===== config.mk =====
export PLATFORM = asap7
export DESIGN_NAME = spice_node_integrator
export DESIGN_NICKNAME = d
export VERILOG_FILES = /design/src/rtl/spice_node_integrator.sv
export SDC_FILE = /design/constraint.sdc
export NUM_CORES = 1
export LEC_CHECK = 0
export ABC_CLOCK_PERIOD_IN_PS = 1735
export CAP_MARGIN = 40
export CORE_MARGIN = 0.75
export CORE_UTILIZATION = 40
export CORNER = TC
export DETAILED_ROUTE_END_ITERATION = 8
export DONT_BUFFER_PORTS = 1
export GPL_TIMING_DRIVEN = 0
export MAX_ROUTING_LAYER = M5
export SYNTH_ARGS = -nofsm -noshare
export SYNTH_HDL_FRONTEND = slang
export SYNTH_SLANG_ARGS = --single-unit

===== constraint.sdc =====
# times in ps, capacitances in fF
create_clock -name eclk -period 1735 [get_ports eclk]
set_input_delay 260.25 -clock eclk [delete_from_list [all_inputs] [get_ports eclk]]
set_output_delay 260.25 -clock eclk [all_outputs]
set_load 2 [all_outputs]

===== src/rtl/spice_node_integrator.sv =====
// spice_node_integrator: sums signed branch currents into a clamped node voltage,
// with a hysteretic digital view and a quiescence flag for the step sequencer.
module spice_node_integrator #(
    parameter int W      = 16,
    parameter int N      = 4,
    parameter int SHIFT  = 0,
    parameter int VHI    = 12288,
    parameter int VLO    = -12288,
    parameter int VINIT  = 0,
    parameter int TH_HI  = 2048,
    parameter int TH_LO  = -2048,
    parameter int SETTLE = 4
) (
    input  logic           eclk,
    input  logic           ereset_n,
    input  logic           step,
    input  logic           force_en,
    input  logic [W-1:0]   force_v,
    input  logic [N*W-1:0] i_in,
    output logic [W-1:0]   v,
    output logic           p,
    output logic           settled,
    output logic           sat_hi,
    output logic           sat_lo
);
    localparam int SW = W + $clog2(N) + 1;
    localparam int SX = SW + 1;
    localparam logic signed [SX-1:0] HI_X    = SX'(VHI);
    localparam logic signed [SX-1:0] LO_X    = SX'(VLO);
    localparam logic signed [W-1:0]  VHI_W   = W'(VHI);
    localparam logic signed [W-1:0]  VLO_W   = W'(VLO);
    localparam logic signed [W-1:0]  VINIT_W = W'(VINIT);
    localparam logic signed [W-1:0]  TH_HI_W = W'(TH_HI);
    localparam logic signed [W-1:0]  TH_LO_W = W'(TH_LO);
    localparam logic [7:0]           SET8    = 8'(SETTLE);

    if (!(VLO < TH_LO && TH_LO <= TH_HI && TH_HI < VHI && VLO <= VINIT && VINIT <= VHI)) begin : g_bad_levels
        $error("spice_node_integrator: rail/threshold/init ordering violated");
    end
    if (SETTLE < 1 || SETTLE > 255) begin : g_bad_settle
        $error("spice_node_integrator: SETTLE must be in 1..255");
    end

    typedef enum logic {LOW, HIGH} state_t;

    logic signed [SW-1:0] sum, delta;
    logic signed [SX-1:0] v_wide, f_wide;
    logic signed [W-1:0]  v_q, v_d, v_next, f_clamp;
    logic [7:0]           cnt_q, cnt_d;
    logic                 settled_q, settled_d, quiet;
    state_t               state_q, state_d;

    function automatic logic signed [W-1:0] clamp(input logic signed [SX-1:0] x);
        return W'(x > HI_X ? HI_X : x < LO_X ? LO_X : x);
    endfunction

    // The adder is wide enough that no sum of N currents plus v can wrap before clamping.
    always_comb begin
        sum = '0;
        for (int k = 0; k < N; k++) sum += SW'($signed(i_in[k*W +: W]));
        delta     = sum >>> SHIFT;
        v_wide    = SX'(v_q) + SX'(delta);
        f_wide    = SX'($signed(force_v));
        v_next    = clamp(v_wide);
        f_clamp   = clamp(f_wide);
        quiet     = v_next == v_q;
        v_d       = force_en ? f_clamp : step ? v_next : v_q;
        cnt_d     = force_en ? '0 : !step ? cnt_q : !quiet ? '0 : cnt_q == SET8 ? cnt_q : cnt_q + 8'd1;
        settled_d = force_en ? 1'b0 : step ? cnt_d == SET8 : settled_q;
        state_d   = !(force_en || step) ? state_q :
                    state_q == LOW ? (v_d > TH_HI_W ? HIGH : LOW) : (v_d < TH_LO_W ? LOW : HIGH);
    end

    always_ff @(posedge eclk or negedge ereset_n) begin
        if (!ereset_n) begin
            v_q       <= VINIT_W;
            cnt_q     <= '0;
            settled_q <= 1'b0;
            state_q   <= LOW;
        end else begin
            v_q       <= v_d;
            cnt_q     <= cnt_d;
            settled_q <= settled_d;
            state_q   <= state_d;
        end
    end

    assign v       = v_q;
    assign p       = state_q == HIGH;
    assign settled = settled_q;
    assign sat_hi  = v_q == VHI_W;
    assign sat_lo  = v_q == VLO_W;
endmodule


===== asap7_excerpts/config.mk =====
# Excerpt of asap7/config.mk
# A value set with ?= is a default, which the design's own settings replace.
export DONT_USE_CELLS          = *x1p*_ASAP7* *xp*_ASAP7*
export DONT_USE_CELLS          += SDF* ICG*
export MIN_ROUTING_LAYER       ?= M2
export MIN_CLK_ROUTING_LAYER   ?= M4
export MAX_ROUTING_LAYER       ?= M7

===== asap7_excerpts/tech.lef =====
# Excerpt of asap7/lef/asap7_tech_1x_201209.lef
LAYER M1
  TYPE ROUTING ;
  DIRECTION VERTICAL ;
  PITCH 0.036 ;
  WIDTH 0.018 ;
END M1
LAYER M2
  TYPE ROUTING ;
  DIRECTION HORIZONTAL ;
  WIDTH 0.018 ;
  PITCH 0.045 0.036 ;
END M2
LAYER M3
  TYPE ROUTING ;
  DIRECTION VERTICAL ;
  PITCH 0.036 ;
  WIDTH 0.018 ;
END M3
LAYER M4
  TYPE ROUTING ;
  DIRECTION HORIZONTAL ;
  PITCH 0.048 ;
  WIDTH 0.024 ;
END M4
LAYER M5
  TYPE ROUTING ;
  DIRECTION VERTICAL ;
  PITCH 0.048 ;
  WIDTH 0.024 ;
END M5
LAYER M6
  TYPE ROUTING ;
  DIRECTION HORIZONTAL ;
  PITCH 0.064 ;
  WIDTH 0.032 ;
END M6
LAYER M7
  TYPE ROUTING ;
  DIRECTION VERTICAL ;
  PITCH 0.064 ;
  WIDTH 0.032 ;
  TYPE ROUTING ;
  DIRECTION VERTICAL ;
END M7
# Excerpt of asap7/lef/asap7sc7p5t_28_R_1x_220121a.lef
SITE asap7sc7p5t
  CLASS CORE ;
  SIZE 0.054 BY 0.270 ;
END asap7sc7p5t

===== asap7_excerpts/setRC.tcl =====
# Excerpt of asap7/setRC.tcl
# kohm/um and fF/um, for estimates until the routed wires are extracted.
set_layer_rc -layer M2 -resistance 4.62311E-02 -capacitance 1.84542E-01
set_layer_rc -layer M3 -resistance 3.63251E-02 -capacitance 1.53955E-01
set_layer_rc -layer M4 -resistance 2.03083E-02 -capacitance 1.89434E-01
set_layer_rc -layer M5 -resistance 1.93005E-02 -capacitance 1.71593E-01
set_layer_rc -layer M6 -resistance 1.18619E-02 -capacitance 1.76146E-01
set_layer_rc -layer M7 -resistance 1.25311E-02 -capacitance 1.47030E-01
set_wire_rc -signal -resistance 3.23151E-02 -capacitance 1.73323E-01
set_wire_rc -clock -resistance 5.13971E-02 -capacitance 1.44549E-01

===== asap7_excerpts/cells.lib =====
/* Excerpt of the cell library that the flow read, with its values unchanged. It holds, for a
   selection of cell families, the type with the most instances after synthesis (run 1). Some cells
   of the worst setup path after layout (run 1) are included. Some of that path's arcs have their
   delay table, with only the index points near the path's slews and loads. Of an arc's conditions,
   only those that set its delay on the path are kept. Further tables are examples, with their first
   few index points only. All files have the units and conditions of the first. Everything else is
   left out. */
/* asap7/lib/NLDM/asap7sc7p5t_INVBUF_RVT_TT_nldm_220122.lib.gz */
library (asap7sc7p5t_INVBUF_RVT_TT_nldm_211120) {
  delay_model : table_lookup;
  capacitive_load_unit (1,ff);
  leakage_power_unit : "1pW";
  time_unit : "1ps";
  voltage_unit : "1V";
  nom_temperature : 25;
  nom_voltage : 0.7;
  operating_conditions (PVT_0P7V_25C) {
    process : 1;
    temperature : 25;
    voltage : 0.7;
  }
  cell (INVx1_ASAP7_75t_R) {
    area : 0.04374;
    leakage_power () {
      value : 51.1588;
    }
    pin (Y) {
      direction : output;
      function : "!A";
    }
    pin (A) {
      direction : input;
      capacitance : 0.619928;
    }
  }
}
/* asap7/lib/NLDM/asap7sc7p5t_OA_RVT_TT_nldm_211120.lib.gz */
library (asap7sc7p5t_OA_RVT_TT_nldm_211120) {
  lu_table_template (delay_template_7x7_x1) {
    variable_1 : input_net_transition;
    variable_2 : total_output_net_capacitance;
  }
  cell (OA21x2_ASAP7_75t_R) {
    area : 0.10206;
    pin (Y) {
      direction : output;
      function : "(A1 * B) + (A2 * B)";
      timing () {
        related_pin : "A1";
        timing_sense : positive_unate;
        timing_type : combinational;
        cell_fall (delay_template_7x7_x1) {
          index_1 ("5, 10, 20");
          index_2 ("1.44, 2.88, 5.76");
          values ( \
            "23.8591, 27.3456, 33.0815", \
            "25.1168, 28.5936, 34.3381", \
            "27.6404, 31.1131, 36.8611" \
          );
        }
      }
    }
    pin (A1) {
      direction : input;
      capacitance : 0.554684;
    }
    pin (A2) {
      direction : input;
      capacitance : 0.584891;
    }
    pin (B) {
      direction : input;
      capacitance : 0.572654;
    }
  }
}
/* asap7/lib/NLDM/asap7sc7p5t_SEQ_RVT_TT_nldm_220123.lib */
library (asap7sc7p5t_SEQ_RVT_TT_nldm_220123) {
  power_lut_template (passive_power_template_7x1) {
    variable_1 : input_transition_time;
  }
  cell (DFFASRHQNx1_ASAP7_75t_R) {
    area : 0.37908;
    leakage_power () {
      value : 288.555;
    }
    pin (QN) {
      direction : output;
      function : "IQN";
    }
    pin (CLK) {
      direction : input;
      capacitance : 0.462899;
      internal_power () {
        when : "(!D * !RESETN * !SETN * !QN)";
        rise_power (passive_power_template_7x1) {
          index_1 ("5, 10, 20");
          values ( \
            "0.267014, 0.264108, 0.259228" \
          );
        }
      }
    }
    pin (D) {
      direction : input;
      capacitance : 0.561679;
    }
    pin (RESETN) {
      direction : input;
      capacitance : 0.73979;
    }
    pin (SETN) {
      direction : input;
      capacitance : 1.07945;
    }
    ff (IQN,IQNN) {
      clear : "!SETN";
      clocked_on : "CLK";
      next_state : "!D";
      preset : "!RESETN";
    }
  }
}
/* asap7/lib/NLDM/asap7sc7p5t_SIMPLE_RVT_TT_nldm_211120.lib.gz */
library (asap7sc7p5t_SIMPLE_RVT_TT_nldm_211120) {
  lu_table_template (delay_template_7x7_x1) {
    variable_1 : input_net_transition;
    variable_2 : total_output_net_capacitance;
  }
  power_lut_template (power_template_7x7_x1) {
    variable_1 : input_transition_time;
    variable_2 : total_output_net_capacitance;
  }
  cell (AND2x2_ASAP7_75t_R) {
    area : 0.08748;
    leakage_power () {
      value : 149.786;
    }
    pin (Y) {
      direction : output;
      function : "(A * B)";
    }
    pin (A) {
      direction : input;
      capacitance : 0.483326;
    }
    pin (B) {
      direction : input;
      capacitance : 0.526322;
    }
  }
  cell (AND5x1_ASAP7_75t_R) {
    area : 0.11664;
    pin (Y) {
      direction : output;
      function : "(A * B * C * D * E)";
      timing () {
        related_pin : "C";
        timing_sense : positive_unate;
        timing_type : combinational;
        cell_rise (delay_template_7x7_x1) {
          index_1 ("10, 20");
          index_2 ("5.76, 11.52");
          values ( \
            "60.15, 83.6899", \
            "62.0912, 85.6268" \
          );
        }
      }
    }
    pin (A) {
      direction : input;
      capacitance : 0.515454;
    }
    pin (B) {
      direction : input;
      capacitance : 0.467662;
    }
    pin (C) {
      direction : input;
      capacitance : 0.466734;
    }
    pin (D) {
      direction : input;
      capacitance : 0.468173;
    }
    pin (E) {
      direction : input;
      capacitance : 0.505024;
    }
  }
  cell (FAx1_ASAP7_75t_R) {
    area : 0.20412;
    leakage_power () {
      value : 212.189;
    }
    pin (CON) {
      direction : output;
      function : "(!A * !B) + (!A * !CI) + (!B * !CI)";
      timing () {
        related_pin : "CI";
        timing_sense : negative_unate;
        timing_type : combinational;
        when : "(A * !B)";
        cell_fall (delay_template_7x7_x1) {
          index_1 ("10, 20, 40, 80");
          index_2 ("1.44, 2.88");
          values ( \
            "20.0678, 28.4641", \
            "23.1991, 31.6901", \
            "29.6789, 38.1638", \
            "38.7484, 50.0536" \
          );
        }
      }
      internal_power () {
        related_pin : "CI";
        when : "(!A * B)";
        rise_power (power_template_7x7_x1) {
          index_1 ("5, 10");
          index_2 ("0.72, 1.44");
          values ( \
            "0.210659, 0.211477", \
            "0.209169, 0.209889" \
          );
        }
      }
    }
    pin (SN) {
      direction : output;
      function : "(A * B * !CI) + (A * !B * CI) + (!A * B * CI) + (!A * !B * !CI)";
    }
    pin (A) {
      direction : input;
      capacitance : 1.82696;
    }
    pin (B) {
      direction : input;
      capacitance : 1.99671;
    }
    pin (CI) {
      direction : input;
      capacitance : 1.49446;
    }
  }
  cell (NAND3x1_ASAP7_75t_R) {
    area : 0.16038;
    pin (Y) {
      direction : output;
      function : "(!A) + (!B) + (!C)";
      timing () {
        related_pin : "A";
        timing_sense : negative_unate;
        timing_type : combinational;
        cell_rise (delay_template_7x7_x1) {
          index_1 ("5, 10, 20, 40");
          index_2 ("0.72, 1.44");
          values ( \
            "9.71966, 12.912", \
            "11.3583, 14.5689", \
            "14.7133, 18.0417", \
            "19.5648, 24.0707" \
          );
        }
      }
    }
    pin (A) {
      direction : input;
      capacitance : 1.29358;
    }
    pin (B) {
      direction : input;
      capacitance : 1.26033;
    }
    pin (C) {
      direction : input;
      capacitance : 1.208;
    }
  }
  cell (OR2x2_ASAP7_75t_R) {
    area : 0.08748;
    pin (Y) {
      direction : output;
      function : "(A) + (B)";
      timing () {
        related_pin : "A";
        timing_sense : positive_unate;
        timing_type : combinational;
        cell_rise (delay_template_7x7_x1) {
          index_1 ("10, 20, 40");
          index_2 ("1.44, 2.88");
          values ( \
            "20.4722, 23.8963", \
            "23.8738, 27.2537", \
            "29.8404, 33.2585" \
          );
        }
      }
    }
    pin (A) {
      direction : input;
      capacitance : 0.506717;
    }
    pin (B) {
      direction : input;
      capacitance : 0.520764;
    }
  }
  cell (XNOR2x2_ASAP7_75t_R) {
    area : 0.16038;
    leakage_power () {
      value : 236.537;
    }
    pin (Y) {
      direction : output;
      function : "(A * B) + (!A * !B)";
    }
    pin (A) {
      direction : input;
      capacitance : 0.972655;
    }
    pin (B) {
      direction : input;
      capacitance : 0.940348;
    }
  }
}

=== After elaboration in Yosys (flattened, before gate mapping) ===
Index checks and enable logic that the tools add are counted.

* Output and inout port bits: 20
* Bits of input ports: 84
* Flip-flop bits (word level): 26
* Logic and storage cells: 37

* Add/sub/neg operators: 5
* Order comparisons: 6
* Mux-type cells: 15
* Eq/ne operators: 5
* Reduce and logical (&&, ||, !) cells: 2

{| class="wikitable"
|+ Operator list
! kind !! number
|-
| $mux W16 || 6
|-
| $eq A16 B15 Y1 const B || 2
|-
| $mux W8 || 4
|-
| $add A16 B19 Y20 || 1
|-
| $gt A20 B15 Y1 const B || 1
|-
| $lt A20 B15 Y1 const B || 1
|-
| $add A18 B16 Y19 || 1
|-
| $add A17 B16 Y18 || 1
|-
| $add A16 B16 Y17 || 1
|-
| $eq A16 B16 Y1 || 1
|-
| $eq A8 B3 Y1 const B || 2
|-
| $gt A16 B13 Y1 const B || 1
|-
| $gt A16 B15 Y1 const B || 1
|-
| $lt A16 B12 Y1 const B || 1
|-
| $lt A16 B15 Y1 const B || 1
|-
| $add A8 B1 Y8 const B || 1
|-
| $mux W1 || 5
|-
| $reduce_bool A2 Y1 || 1
|-
| $logic_or A1 B1 Y1 || 1
|}

=== Longest topological paths before layout ===
Gate-level depths: netlist (run 1).

* Depth after elaboration: 14
* Mapped depth: 24
* Gate-level depth less buffers: 23

=== Least setup slack after synthesis (run 1) ===
Ideal clock, no wire load.

* Kind: in2reg
* Start: input port i_in[0]
* End: register settled_q (netlist: settled)
* Setup time: 21.5 ps
* Path buffers: 1
* Arrival: 1014.1 ps
* Stages on the path: 23
* Data required time: 1713.5 ps
* Path slack: 699.4 ps
* Cell sequence: FAx1 INVx1 AND2x2 FAx1 INVx1 AND3x1 FAx1 MAJx2 OAI21x1 AO221x1 XNOR2x2 AND4x1 AND5x1 OR2x2 AOI22x1 BUFx6f OA21x2 NAND3x1 AND5x2 AND4x1 OR2x2 AND5x1 AO32x1

* Longest elaborated chain between the ends: 14
* Elaborated cells between the ends (all ways): 15
* Classes of those cells: add/sub (4); order compare (2); eq/ne (2); mux (7)

{| class="wikitable"
|+ RTL lines
! element !! line !! RTL
|-
| from (decl) || 19 || <nowiki>input logic [N*W-1:0] i_in,</nowiki>
|-
| $add A16 B16 Y17 (*) || 60 || <nowiki>for (int k = 0; k < N; k++) sum += SW'($signed(i_in[k*W +: W]));</nowiki>
|-
| $add A17 B16 Y18 (*) || 60 ||
|-
| $add A18 B16 Y19 (*) || 60 ||
|-
| $add A16 B19 Y20 (*) || 62 || <nowiki>v_wide = SX'(v_q) + SX'(delta);</nowiki>
|-
| $lt A20 B15 Y1 || 54 || <nowiki>return W'(x > HI_X ? HI_X : x < LO_X ? LO_X : x);</nowiki>
|-
| $mux W16 || 54 ||
|-
| $mux W16 (*) || 54 ||
|-
| $eq A16 B16 Y1 (*) || 66 || <nowiki>quiet = v_next == v_q;</nowiki>
|-
| $mux W8 (*) (3 in a row) || 68 || <nowiki>cnt_d = force_en ? '0 : !step ? cnt_q : !quiet ? '0 : cnt_q == SET8 ? cnt_q : cnt_q + 8'd1;</nowiki>
|-
| net cnt_d[2] || 49 || <nowiki>logic [7:0] cnt_q, cnt_d;</nowiki>
|-
| $eq A8 B3 Y1 (*) || 69 || <nowiki>settled_d = force_en ? 1'b0 : step ? cnt_d == SET8 : settled_q;</nowiki>
|-
| $mux W1 (*) (2 in a row) || 69 ||
|-
| to (signal assigned) || 83 || <nowiki>settled_q <= settled_d;</nowiki>
|-
| to (decl) || 50 || <nowiki>logic settled_q, settled_d, quiet;</nowiki>
|}

Mark *: on every way through the listed nets, which the timed path passes. The rest lies on a longest branch. The select of a mux whose other input is x is not followed.
A chain may end at the register's enable or synchronous reset.

=== Final worst setup path (run 1) ===
Ends and elaborated chain as after synthesis.

=== Cells and area after synthesis (run 1), for the excerpt's cell types ===
{| class="wikitable"
|+ Instances and area
! cell type !! number !! area of all instances (sq um)
|-
| INVx1 || 108 || 4.724
|-
| FAx1 || 47 || 9.594
|-
| XNOR2x2 || 40 || 6.415
|-
| AND2x2 || 27 || 2.362
|-
| DFFASRHQNx1 || 26 || 9.856
|-
| OA21x2 || 15 || 1.531
|-
| OR2x2 || 13 || 1.137
|-
| AND5x1 || 4 || 0.467
|-
| NAND3x1 || 2 || 0.321
|-
| types not in the excerpt (38) || 266 || 30.501
|-
| total || 548 || 66.908
|}

=== Slew, load and delay along the final worst setup path (run 1) ===
Extracted parasitics: loads include the wires, and delays are computed at the effective capacitance, not at the whole load.

* Kind: in2reg
* Input arrival: 260.2 ps

{| class="wikitable"
|+ Arcs
! cell type !! arc !! transitions !! wire delay to the input (ps) !! slew at the input (ps) !! fanout !! output load (fF) !! arc delay (ps) !! output arrival (ps)
|-
| FAx1 || A->SN || rise->rise || 0.1 || 0.3 || 3 || 2.70 || 68.6 || 328.9
|-
| INVx1 || A->Y || rise->fall || 0.2 || 85.7 || 1 || 0.66 || 17.2 || 346.2
|-
| AND2x2 || B->Y || fall->fall || 0.1 || 20.4 || 1 || 2.02 || 25.7 || 372.0
|-
| FAx1 || B->CON || fall->rise || 0.1 || 12.0 || 4 || 3.92 || 47.9 || 420.0
|-
| FAx1 || CON->SN || rise->fall || 0.0 || 89.0 || 3 || 2.35 || 38.4 || 458.4
|-
| INVx1 || A->Y || fall->rise || 0.3 || 73.5 || 3 || 2.36 || 33.3 || 492.0
|-
| AND3x1 || A->Y || rise->rise || 0.1 || 39.4 || 1 || 1.58 || 35.2 || 527.3
|-
| FAx1 || CI->CON || rise->fall || 0.1 || 20.8 || 3 || 2.82 || 31.6 || 559.0
|-
| MAJx2 || A->Y || fall->fall || 0.2 || 51.6 || 1 || 1.11 || 38.5 || 597.7
|-
| OAI21x1 || A2->Y || fall->rise || 0.1 || 12.1 || 4 || 3.47 || 22.9 || 620.7
|-
| AO221x1 || B1->Y || rise->rise || 0.3 || 37.8 || 3 || 2.96 || 43.2 || 664.2
|-
| XNOR2x2 || B->Y || rise->rise || 0.2 || 32.7 || 3 || 2.55 || 33.7 || 698.1
|-
| AND4x1 || A->Y || rise->rise || 0.3 || 17.6 || 1 || 0.77 || 29.8 || 728.2
|-
| AND5x1 || D->Y || rise->rise || 0.0 || 14.8 || 1 || 0.90 || 42.2 || 770.5
|-
| OR2x2 || B->Y || rise->rise || 0.1 || 17.9 || 2 || 1.65 || 22.7 || 793.3
|-
| AOI22x1 || A1->Y || rise->fall || 0.1 || 12.0 || 6 || 5.36 || 23.0 || 816.4
|-
| BUFx6f || A->Y || fall->fall || 0.3 || 42.7 || 10 || 10.97 || 33.1 || 849.7
|-
| OA21x2 || A1->Y || fall->fall || 0.7 || 19.5 || 1 || 1.35 || 27.3 || 877.6
|-
| NAND3x1 || A->Y || fall->rise || 0.1 || 10.9 || 1 || 1.38 || 14.5 || 892.3
|-
| AND5x2 || E->Y || rise->rise || 0.2 || 24.5 || 10 || 8.01 || 57.4 || 949.9
|-
| AO32x1 || B1->Y || rise->rise || 2.6 || 48.1 || 1 || 0.67 || 34.3 || 986.8
|-
| OR2x2 || A->Y || rise->rise || 0.1 || 14.2 || 2 || 1.45 || 21.9 || 1008.8
|-
| AND5x1 || C->Y || rise->rise || 0.1 || 11.1 || 1 || 0.66 || 39.5 || 1048.3
|-
| AO32x1 || B2->Y || rise->rise || 0.1 || 16.0 || 1 || 0.99 || 26.6 || 1075.0
|}

* Arrival: 1075.1 ps
* Data required time: 1773.6 ps
* Path slack: 698.5 ps

==> results of run 1 <==
[path summary, 6_finish.rpt]
kind / endpoint / from / cells after the start / slack [ps]
worst min register to register: v[14]$_DFF_PN0_ / v[14]$_DFF_PN0_ / 1 / 68
max in group asynchronous: v[13]$_DFF_PN0_ / ereset_n / 0 / 1543
worst min-delay path: v[14]$_DFF_PN0_ / v[14]$_DFF_PN0_ / 1 / 68
worst max register to register: settled$_DFFE_PN0P_ / v[1]$_DFF_PN0_ / 21 / 891
worst max-delay path: settled$_DFFE_PN0P_ / i_in[0] / 23 / 698
min in group asynchronous: v[2]$_DFF_PN0_ / ereset_n / 0 / 177
[power groups by stage]
stage	Combinational, mW	Sequential [mW]	Clock (mW)
after floorplan	0.249	0.0187	0
after global placement	0.273	0.0193	0
after detailed placement	0.274	0.0193	0
after CTS	0.275	0.0189	0.00918
after global routing	0.288	0.0191	0.00959
final	0.275	0.0189	0.00912
[critical path: cells and delay by family]
family / cells / cell delay [ps]
xor gates and xnor gates: 1 / 34
and+or+nand+nor: 9 / 289
buffers and inverters: 3 / 84
AOI/OAI and AO/OA: 6 / 177
adders and majority gates: 4 / 225
[registers in the layout, indices dropped and copies added, names as in the netlist]
| signal | flops |
|---|---|
| cnt_q | 8 |
| p | 1 |
| settled | 1 |
| v | 16 |
[through the flow]
step	power (mW)	hold WS (ps)	cell area (sq um)	cells	util, %
finish	0.303	68.0	71.1	671	43.4
global route	0.317	72.6	71.1	671	43.4
CTS	0.303	68.1	71.1	671	43.4
detailed placement	0.294	69.2	70.7	667	43.2
global placement	0.292	68.7	70.7	667	43.2
floorplan	0.268	64.7	68.0	573	-
[logic make-up after synthesis]
| family | count (synthesis) |
|---|---|
| flops | 26 |
| xor+xnor | 56 |
| fa+ha+maj | 55 |
| simple gates | 172 |
| other cells | 1 |
| compound gates | 117 |
| buf+inv | 121 |
[placed cells by master, fill, tap and decap left out, types with 2 or more instances in the layout]
cell type,count
NAND2x1,23
DFFASRHQNx1,26
NOR3x1,3
OR3x1,16
OR4x1,19
OAI21x1,11
BUFx6f,4
AO32x1,4
OA22x2,5
AO21x1,21
INVx1,108
AND3x1,21
OR5x1,4
AND4x1,14
BUFx4,3
AOI22x1,4
FAx1,47
OR2x2,13
NOR2x1,21
OA31x2,3
AOI21x1,10
OA21x2,15
AO221x1,6
AOI211x1,4
MAJx2,8
OA211x2,16
AND2x2,27
XNOR2x2,40
AND5x1,4
XOR2x2,15
NAND3x1,2
AO222x2,12
TIEHIx1,26
BUFx2,7
[layout make-up]
class | instances | share of cell area, %
buffer | 12 | 1.66
clock buffer | 3 | 0.431
clock inverter | 1 | 0.103
inverter | 109 | 6.72
multi-input combinational | 400 | 71.8
sequential | 26 | 13.9
tap | 94 | 3.85
tie | 26 | 1.60
[routing by layer]
| layer | wire (um) | GRT usage [%] | vias up |
|---|---|---|---|
| M2 | 538 | 19.7 | 2764 |
| M4 | 159 | 2.69 | 69 |
| M3 | 664 | 16.3 | 320 |
| M1 | - | - | 1818 |
| M6 | 0 | - | 0 |
| M5 | 63 | 2.08 | 0 |
| M7 | 0 | - | - |
==> flow_summary_export.csv, run 1 <==
group,metric,value,unit
synth,ys_types,47,
synth,synth.top_cells.by_area,"DFFASRHQNx1 15%, FAx1 14%, XNOR2x2 9.6%, INVx1 7.1%, XOR2x2 3.6%",
floorplanning,initial_core_util,40.9,%
power,leakagePower,45.3,nW
finish,multi_input_area,51.0,sq um
sta,rsz0062_at_grt,"false",
sta,fin_crit_sh,59.7,%
worst_setup_path,required,1774,ps
clock_tree,clk_path_buf_depth,2,
synth,netlist_area,66.9,sq um
sta,max_freq,0.965,GHz
worst_setup_path,crit_arrival,1075,ps
sta,fin_ws,698,ps
global_route,grt_overflow_total,0,
global_route,grt_pass1_wl,2.29,mm
worst_setup_path,critical_path_class,"input port to register",
place,dp_slack,633,ps
synth,syn_inst,548,
sta,period_minus_slack,1037,ps
power,p_sw,0.149,mW
detailed_routing,drt_iter0_drc,139,
clock_tree,path_clk_slew,28,ps
worst_setup_path,slowest_delay,86,ps
run,drv_cap,0,
sta,finalSetupViolations,0,
detailed_routing,ant_nets,0,
finish,seqCellArea,9.86,sq um
power,p_comb_share,90.7,%
place,portBuffers,0,
finish,layout-drive-gt1-share,31.2,%
sta,hold_viol_final,0,
clock_tree,cts_tree,"built",
floorplanning,dieWidth,14.4,um
synth,synth_most_common_cell,"INVx1",
detailed_routing,drc,0,
global_route,gr-usage-all-layers,10.9,%
finish,finalNetCount,709,
floorplanning,dieArea,208,sq um
clock_tree,cts.sinks,26,
sta,maxSlewViolCount,0,
synth,synthXorXnorAreaFrac,13.4,%
worst_setup_path,path_common_cell,"FAx1",
detailed_routing,vias,4971,
synth,synth_seq_area_share,14.7,%
clock_tree,numCtsBuffers,3,
power,sequentialPowerShare,6.2,%
place,post-dp-hpwl,1.24,mm
power,power.density,4260,mW/mm^2
global_route,grt_pass1_vias,4687,
finish,antenna_cells,0,
worst_setup_path,startpoint_type,"input port",
synth,ys_seq_elements,26,
sta,worstMarginPinSlew,154,ps
synth,avgSynthCellArea,0.122,sq um
finish,fillers,877,
clock_tree,h-tree-depth,1,
synth,synth_compound_area_share,22.3,%
sta,max-slew-margin-rel,51.9,%
power,p_sw_share,49.1,%
synth,synthTopCellsByCount,"108 x INVx1, 47 x FAx1, 40 x XNOR2x2",
power,p_int,0.154,mW
detailed_routing,routed_wl,1.43,mm
worst_setup_path,cp_cell_sequence,"FAx1 -> INVx1 -> AND2x2 -> FAx1 -> INVx1 -> AND3x1 -> FAx1 -> MAJx2 -> OAI21x1 -> AO221x1 -> XNOR2x2 -> AND4x1 -> AND5x1 -> OR2x2 -> AOI22x1 -> BUFx6f -> OA21x2 -> NAND3x1 -> AND5x2 -> AO32x1 -> OR2x2 -> AND5x1 -> AO32x1",
clock_tree,clk_latency,56,ps
floorplanning,fp.coreArea,164,sq um
finish,area_growth,6.30,%
worst_setup_path,cp_max_fo,10,
clock_tree,cts-hold-fix-buffers,0,
sta,clock_skew,3.74,ps
floorplanning,dieHeight,14.4,um
power,clock_power_share,3.0,%
sta,tns,0,ps
place,routabilityCongestion,0.677,
detailed_routing,vias_per_cell,7.41,
synth,synth_area_leader_cell,"DFFASRHQNx1",
clock_tree,root_buffer,"BUFx4",
synth,async_flop_share,100,%
detailed_routing,routedWlPerCell,2.12,um
synth,synth-simple-area-share,24.6,%
outcome,status,"finished, final reports clean",
synth,synthAdderAreaFrac,15.9,%
worst_hold_path,hp-class,"register to register",
synth,synth_comb_area_leader,"simple AND/OR/NAND/NOR gates",
floorplanning,io_pins,104,
synth,ys_warn_count,1,
clock_tree,postCtsSetupBuffers,0,
worst_setup_path,end_kind,"register",
worst_setup_path,cp_slowest_cell,"FAx1",
detailed_routing,drt-pass1-iter-count,4,
global_route,grt_max_degree,27,
synth,synth_top_area_share,14.7,%
floorplanning,rows,47,
clock_tree,cts_resized,0,
power,irDropWorstVdd,0.00110,V
synth,synth_flop_cell,"DFFASRHQNx1",
(Power assumes the default switching activity.)
==> run 2: changes to the inputs <==
--- a/config.mk
+++ b/config.mk
@@ -5,7 +5,8 @@
 export SDC_FILE = /design/constraint.sdc
 export NUM_CORES = 1
 export LEC_CHECK = 0
-export ABC_CLOCK_PERIOD_IN_PS = 1735
+export ABC_AREA = 1
+export ABC_CLOCK_PERIOD_IN_PS = 1010
 export CAP_MARGIN = 40
 export CORE_MARGIN = 0.75
 export CORE_UTILIZATION = 40
==> constraint.sdc (replaced) <==
# times in ps, capacitances in fF
create_clock -name eclk -period 1010 [get_ports eclk]
set_input_delay 151.5 -clock eclk [delete_from_list [all_inputs] [get_ports eclk]]
set_output_delay 151.5 -clock eclk [all_outputs]
set_load 2 [all_outputs]
==> run 2 against run 1 <==
Compared with the run above: global-route usage shrank 0.50 points; utilization decreased by 0.39 points; die area increased by 15%; clock skew fell by 0.32 ps; design area rose by 17%; non-clock buffer count increased by 1; first-iteration DRC count shrank 55%; worst hold slack got worse by 1.7 ps; critical path type unchanged; critical endpoint unchanged; count of clock-buffer cells in the layout is the same; critical path depth grew 4; via count grew 5.8%; routed wire length is 6.4% higher.
==> flow_summary_export.csv, run 2 <==
group,metric,value,unit
outcome,status,"finished, final reports clean",
detailed_routing,route.m4.wl,111,um
sta,period_minus_slack,858,ps
synth,async_flop_share,100,%
finish,layout-drive-gt1-share,20.5,%
clock_tree,cts-hold-fix-buffers,0,
worst_setup_path,end_kind,"register",
finish,final_common_cell,"INVx1",
place,post-dp-hpwl,1.37,mm
floorplanning,io_pins,104,
synth,netlist_area,78.4,sq um
worst_setup_path,cp_top_family,"simple AND/OR/NAND/NOR gates",
clock_tree,root_buffer,"BUFx4",
finish,final_cell_mix,"167 x INVx1, 81 x NAND2x1, 69 x NOR2x1",
sta,finalSetupViolations,0,
synth,synth_top_area_share,12.6,%
sta,rsz0062_at_grt,"false",
synth,syn_inst,703,
floorplanning,fp.coreArea,193,sq um
floorplanning,dieArea,240,sq um
global_route,grt_pass1_vias,5321,
finish,fin_area,82.9,sq um
sta,clock_skew,3.42,ps
detailed_routing,wl_m2,590,um
place,dpl_cell_area,82.5,sq um
global_route,grt_pass1_wl,2.53,mm
place,portBuffers,0,
clock_tree,clk_path_buf_depth,2,
detailed_routing,dr.max_layer_used,"M5",
clock_tree,clk_latency,56,ps
sta,tns,0,ps
run,drv_cap,0,
clock_tree,cts_resized,0,
worst_hold_path,hp-class,"input port to asynchronous set/reset pin",
global_route,gr-usage-all-layers,10.4,%
detailed_routing,drt_iter0_drc,62,
synth,synth_flop_cell,"DFFASRHQNx1",
floorplanning,dieHeight,15.5,um
detailed_routing,drt-pass1-iter-count,4,
finish,area_growth,5.67,%
finish,finalNetCount,864,
finish,antenna_cells,0,
worst_setup_path,crit_arrival,898,ps
global_route,grt_overflow_total,0,
synth,avgSynthCellArea,0.112,sq um
worst_setup_path,r2r-end,"settled$_DFFE_PN0P_",
sta,max_freq,1.17,GHz
floorplanning,rows,51,
worst_setup_path,cp_slowest_cell,"FAx1",
synth,synth.top_cells.by_area,"DFFASRHQNx1 13%, FAx1 12%, INVx1 9.3%, NAND2x1 9.0%, NOR2x1 7.7%",
clock_tree,numCtsBuffers,3,
detailed_routing,m3_length,766,um
sta,fin_crit_sh,84.9,%
worst_setup_path,reg2reg_depth,25,
detailed_routing,routedWlPerCell,1.82,um
synth,synth_most_common_cell,"INVx1",
synth,synth_area_leader_cell,"DFFASRHQNx1",
worst_setup_path,r2r-start,"v[8]$_DFF_PN0_",
floorplanning,dieWidth,15.5,um
synth,ys_seq_elements,26,
worst_setup_path,cp_num_buf_inv,3,
sta,worstMarginPinSlew,136,ps
detailed_routing,routed_wl,1.52,mm
sta,hold_viol_final,0,
clock_tree,cts.sinks,26,
worst_setup_path,path_common_cell,"AOI21x1",
detailed_routing,ant_nets,0,
sta,maxSlewViolCount,0,
place,routabilityCongestion,0.617,
synth,synthTopCellsByCount,"167 x INVx1, 81 x NAND2x1, 69 x NOR2x1",
detailed_routing,drc,0,
detailed_routing,vias,5260,
clock_tree,postCtsSetupBuffers,0,
synth,ys_types,39,
worst_setup_path,reg2reg_slack,247,ps
clock_tree,path_clk_slew,29,ps
finish,largest_reg_flops,16,
floorplanning,initial_core_util,40.7,%
sta,max-slew-margin-rel,57.7,%
worst_setup_path,slowest_delay,90,ps
worst_setup_path,startpoint_type,"input port",
worst_setup_path,required,1050,ps
global_route,grt_max_degree,27,
clock_tree,cts_tree,"built",
worst_setup_path,critical_path_class,"input port to register",
detailed_routing,vias_per_cell,6.31,
worst_setup_path,cp_max_fo,10,
clock_tree,h-tree-depth,1,
synth,synth_seq_area_share,12.6,%
synth,ys_warn_count,1,
## run 2: worst register-to-register path: stages, from the launching register on
cell         delay, ps
DFFASRHQNx1         83
INVx1               57
FAx1               106
XNOR2x2             53
NOR2x1              23
AOI21x1             30
INVx1               16
AOI21x1             16
OAI21x1             22
NAND2x1             19
AOI21x1             18
NAND2x1             19
INVx1               12
AOI21x1             15
OAI21x1             38
BUFx12f             37
BUFx12f             36
NAND3x1             17
NAND2x1             15
NAND3x1             18
NOR2x1              15
NAND2x1             13
NOR2x1              18
AOI21x1             22
NAND3x1             15
OAI21x1             14
## run 2: cell families after synthesis
family,after synthesis,synth area share [%]
xor gates and xnor gates,44,9.03
AOI/OAI and AO/OA,122,17.7
other,1,0.0558
buffers and inverters,189,12.0
and+or+nand+nor,273,36.3
DFF,26,12.6
adders and majority gates,48,12.4
## run 2: cell type report
cell class                 count  area, sq um
buffer                        13         1.52
clock buffer                   3        0.306
clock inverter                 1       0.0729
fill                        1048          110
inverter                     176         7.86
multi-input combinational    487         59.2
sequential                    26         9.86
tap                          102         2.97
tie                           26         1.14
## run 2: how the worst max path moves through the flow
stage | startpoint | end | slack, ps | cells past startpoint
CTS | i_in[0] | settled$_DFFE_PN0P_ | 154 | 27
detailed placement | i_in[0] | settled$_DFFE_PN0P_ | 90 | 27
global route | i_in[0] | settled$_DFFE_PN0P_ | 113 | 27
finish | i_in[0] | settled$_DFFE_PN0P_ | 152 | 27
global placement | i_in[0] | settled$_DFFE_PN0P_ | 97 | 27
floorplan | i_in[0] | settled$_DFFE_PN0P_ | 164 | 27
## run 2: layer usage
layer  vias to the layer above  track usage [%]
M7                           -                -
M6                           0                -
M5                           0             1.53
M4                          63             2.40
M3                         251             16.7
M2                        2891             18.0
M1                        2055                -
## run 2: metrics by stage
step           utilization, %  cells  worst slack [ps]  hold slack, ps
6_report                 43.0    834               152            66.3
5_1_grt                  43.0    834               113            63.5
4_1_cts                  43.0    834               154            65.3
3_5_place_dp             42.8    830              89.6            83.1
3_3_place_gp             42.8    830              97.3            83.1
2_1_floorplan               -    728               164            79.0
Power of run 2 is not shown: default switching activity piles up to over one toggle a cycle in this logic, so the estimate is an artifact.
==> run 3: changes to the inputs <==
--- a/config.mk
+++ b/config.mk
@@ -5,8 +5,8 @@
 export SDC_FILE = /design/constraint.sdc
 export NUM_CORES = 1
 export LEC_CHECK = 0
-export ABC_AREA = 1
-export ABC_CLOCK_PERIOD_IN_PS = 1010
+export ABC_AREA = 0
+export ABC_CLOCK_PERIOD_IN_PS = 894
 export CAP_MARGIN = 40
 export CORE_MARGIN = 0.75
 export CORE_UTILIZATION = 40
==> constraint.sdc (replaced) <==
# times in ps, capacitances in fF
create_clock -name eclk -period 894 [get_ports eclk]
set_input_delay 134.1 -clock eclk [delete_from_list [all_inputs] [get_ports eclk]]
set_output_delay 134.1 -clock eclk [all_outputs]
set_load 2 [all_outputs]
==> run 3 against run 2 <==
Compared with the run above: sequential share of layout area grew 1.7 points; sequential cell count is the same; utilization grew 1.2 points; critical endpoint unchanged; largest cell class unchanged.
==> flow_summary_export.csv, run 3 (synthesized netlist as in run 1, its figures left out) <==
group,metric,value,unit
clock_tree,cts.sinks,26,
power,leakagePower,47.3,nW
global_route,grt_pass1_wl,2.36,mm
detailed_routing,vias,4990,
global_route,grt_pass1_vias,4788,
detailed_routing,drt_iter0_drc,95,
power,p_sw_share,48.3,%
detailed_routing,drc,0,
sta,maxSlewViolCount,0,
sta,worstMarginPinSlew,149,ps
sta,rsz0062_at_grt,"true",
run,drv_cap,0,
worst_setup_path,cp_max_fo,10,
sta,whs,50.9,ps
place,dp_slack,-79.9,ps
finish,fin_util,44.3,%
finish,largest_reg_flops,16,
detailed_routing,vias_per_cell,7.28,
finish,final_common_cell,"INVx1",
global_route,busiest_layer,"M2",
floorplanning,io_pins,104,
clock_tree,cts_tree,"built",
floorplanning,rows,47,
clock_tree,path_clk_slew,28,ps
clock_tree,cts-hold-fix-buffers,0,
worst_setup_path,required,932,ps
power,p_int,0.312,mW
power,p_sw,0.291,mW
global_route,use_m4,2.76,%
global_route,gr-usage-all-layers,11.1,%
floorplanning,dieArea,208,sq um
power,irDropWorstVdd,0.00226,V
global_route,grt_overflow_total,0,
power,sequentialPowerShare,6.0,%
floorplanning,initial_core_util,40.9,%
finish,layout-drive-gt1-share,33.2,%
sta,fin_crit_sh,98.9,%
sta,finalSetupViolations,0,
worst_setup_path,critical_path_class,"input port to register",
sta,hold_viol_final,0,
sta,period_minus_slack,884,ps
place,post-dp-hpwl,1.25,mm
detailed_routing,routed_wl,1.45,mm
global_route,grt_max_degree,27,
finish,area_growth,8.32,%
sta,fin_ws,10.2,ps
detailed_routing,drt-pass1-iter-count,4,
clock_tree,root_buffer,"BUFx4",
floorplanning,dieWidth,14.4,um
floorplanning,dieHeight,14.4,um
worst_setup_path,end_kind,"register",
worst_hold_path,hp-class,"input port to asynchronous set/reset pin",
sta,max-slew-margin-rel,53.3,%
worst_setup_path,crit_arrival,922,ps
power,p_comb_share,90.6,%
global_route,grt_use_m3,17.2,%
place,routabilityCongestion,0.672,
detailed_routing,routedWlPerCell,2.12,um
finish,fin_area,72.5,sq um
place,portBuffers,0,
sta,max_freq,1.13,GHz
finish,antenna_cells,0,
clock_tree,clk_path_buf_depth,2,
finish,finalNetCount,723,
place,dpl_cell_area,70.7,sq um
power,clock_power_share,3.4,%
floorplanning,fp.coreArea,164,sq um
power,power.density,8330,mW/mm^2
worst_setup_path,startpoint_type,"input port",
clock_tree,numCtsBuffers,3,
detailed_routing,ant_nets,0,
outcome,status,"finished, final reports clean",
sta,clock_skew,3.57,ps
finish,final_cell_mix,"108 x INVx1, 47 x FAx1, 40 x XNOR2x2",
global_route,grt_use_m2,19.6,%
clock_tree,h-tree-depth,1,
clock_tree,clk_latency,55,ps
==> run 3: through the flow <==
step           TNS (ps)  std cells  total power [mW]
5_1_grt           -28.0        685             0.632
2_1_floorplan     -24.1        573             0.520
6_report              0        685             0.603
3_3_place_gp       -240        667             0.567
3_5_place_dp       -299        667             0.571
4_1_cts               0        676             0.596
==> run 3: cell type report <==
| class | instances | area [sq um] |
|---|---|---|
| sequential | 26 | 9.86 |
| buffer | 12 | 1.18 |
| clock buffer | 4 | 0.481 |
| multi-input combinational | 400 | 51.1 |
| tap | 94 | 2.74 |
| inverter | 109 | 4.78 |
| fill | 860 | 91.3 |
| timing repair buffer | 14 | 1.22 |
| tie | 26 | 1.14 |
==> run 3: per-layer routing <==
| metal | vias to the layer above | wire [um] |
|---|---|---|
| M4 | 56 | 145 |
| M5 | 0 | 63 |
| M7 | - | 0 |
| M2 | 2774 | 550 |
| M6 | 0 | 0 |
| M3 | 313 | 695 |
| M1 | 1847 | - |
==> run 3: worst paths after layout <==
| path | start | endpoint | slack (ps) | cells past startpoint |
|---|---|---|---|---|
| max | i_in[17] | settled$_DFFE_PN0P_ | 10 | 24 |
| min | ereset_n | settled$_DFFE_PN0P_ | 51 | 0 |
| max reg2reg | v[1]$_DFF_PN0_ | settled$_DFFE_PN0P_ | 82 | 21 |
| min reg2reg | v[14]$_DFF_PN0_ | v[14]$_DFF_PN0_ | 68 | 1 |
| max in group asynchronous | ereset_n | v[12]$_DFF_PN0_ | 828 | 0 |
| min in group eclk | v[14]$_DFF_PN0_ | v[14]$_DFF_PN0_ | 68 | 1 |
==> run 3: worst max-delay path, cell delays in order <==
cell and delay (ps):
FAx1 37, INVx1 18, FAx1 38, INVx1 19, FAx1 74, INVx1 25
AND3x1 34, FAx1 31, MAJx2 36, OAI21x1 22, AO221x1 41, XNOR2x2 34
AND4x1 30, AND5x1 42, OR2x2 23, AOI22x1 23, BUFx6f 33, AOI21x1 16
OA211x2 29, AND5x2 54, AND4x1 35, OR2x2 21, AND5x1 40, AO32x1 28
==> run 3: power groups by stage <==
stage,registers (mW),logic (mW),clock network [mW]
2_1_floorplan,0.0363,0.484,0
3_3_place_gp,0.0373,0.530,0
5_1_grt,0.0370,0.573,0.0217
6_report,0.0365,0.547,0.0203
3_5_place_dp,0.0373,0.533,0
4_1_cts,0.0365,0.539,0.0208
==> run 3: timing repair <==
item | 4_1_cts | 5_1_grt
endpoints found under the setup margin | 2 | 2
setup buffers | 5 | 9
cloned | 0 | 0
gates resized for setup | 0 | 2
pin swaps | 3 | 7
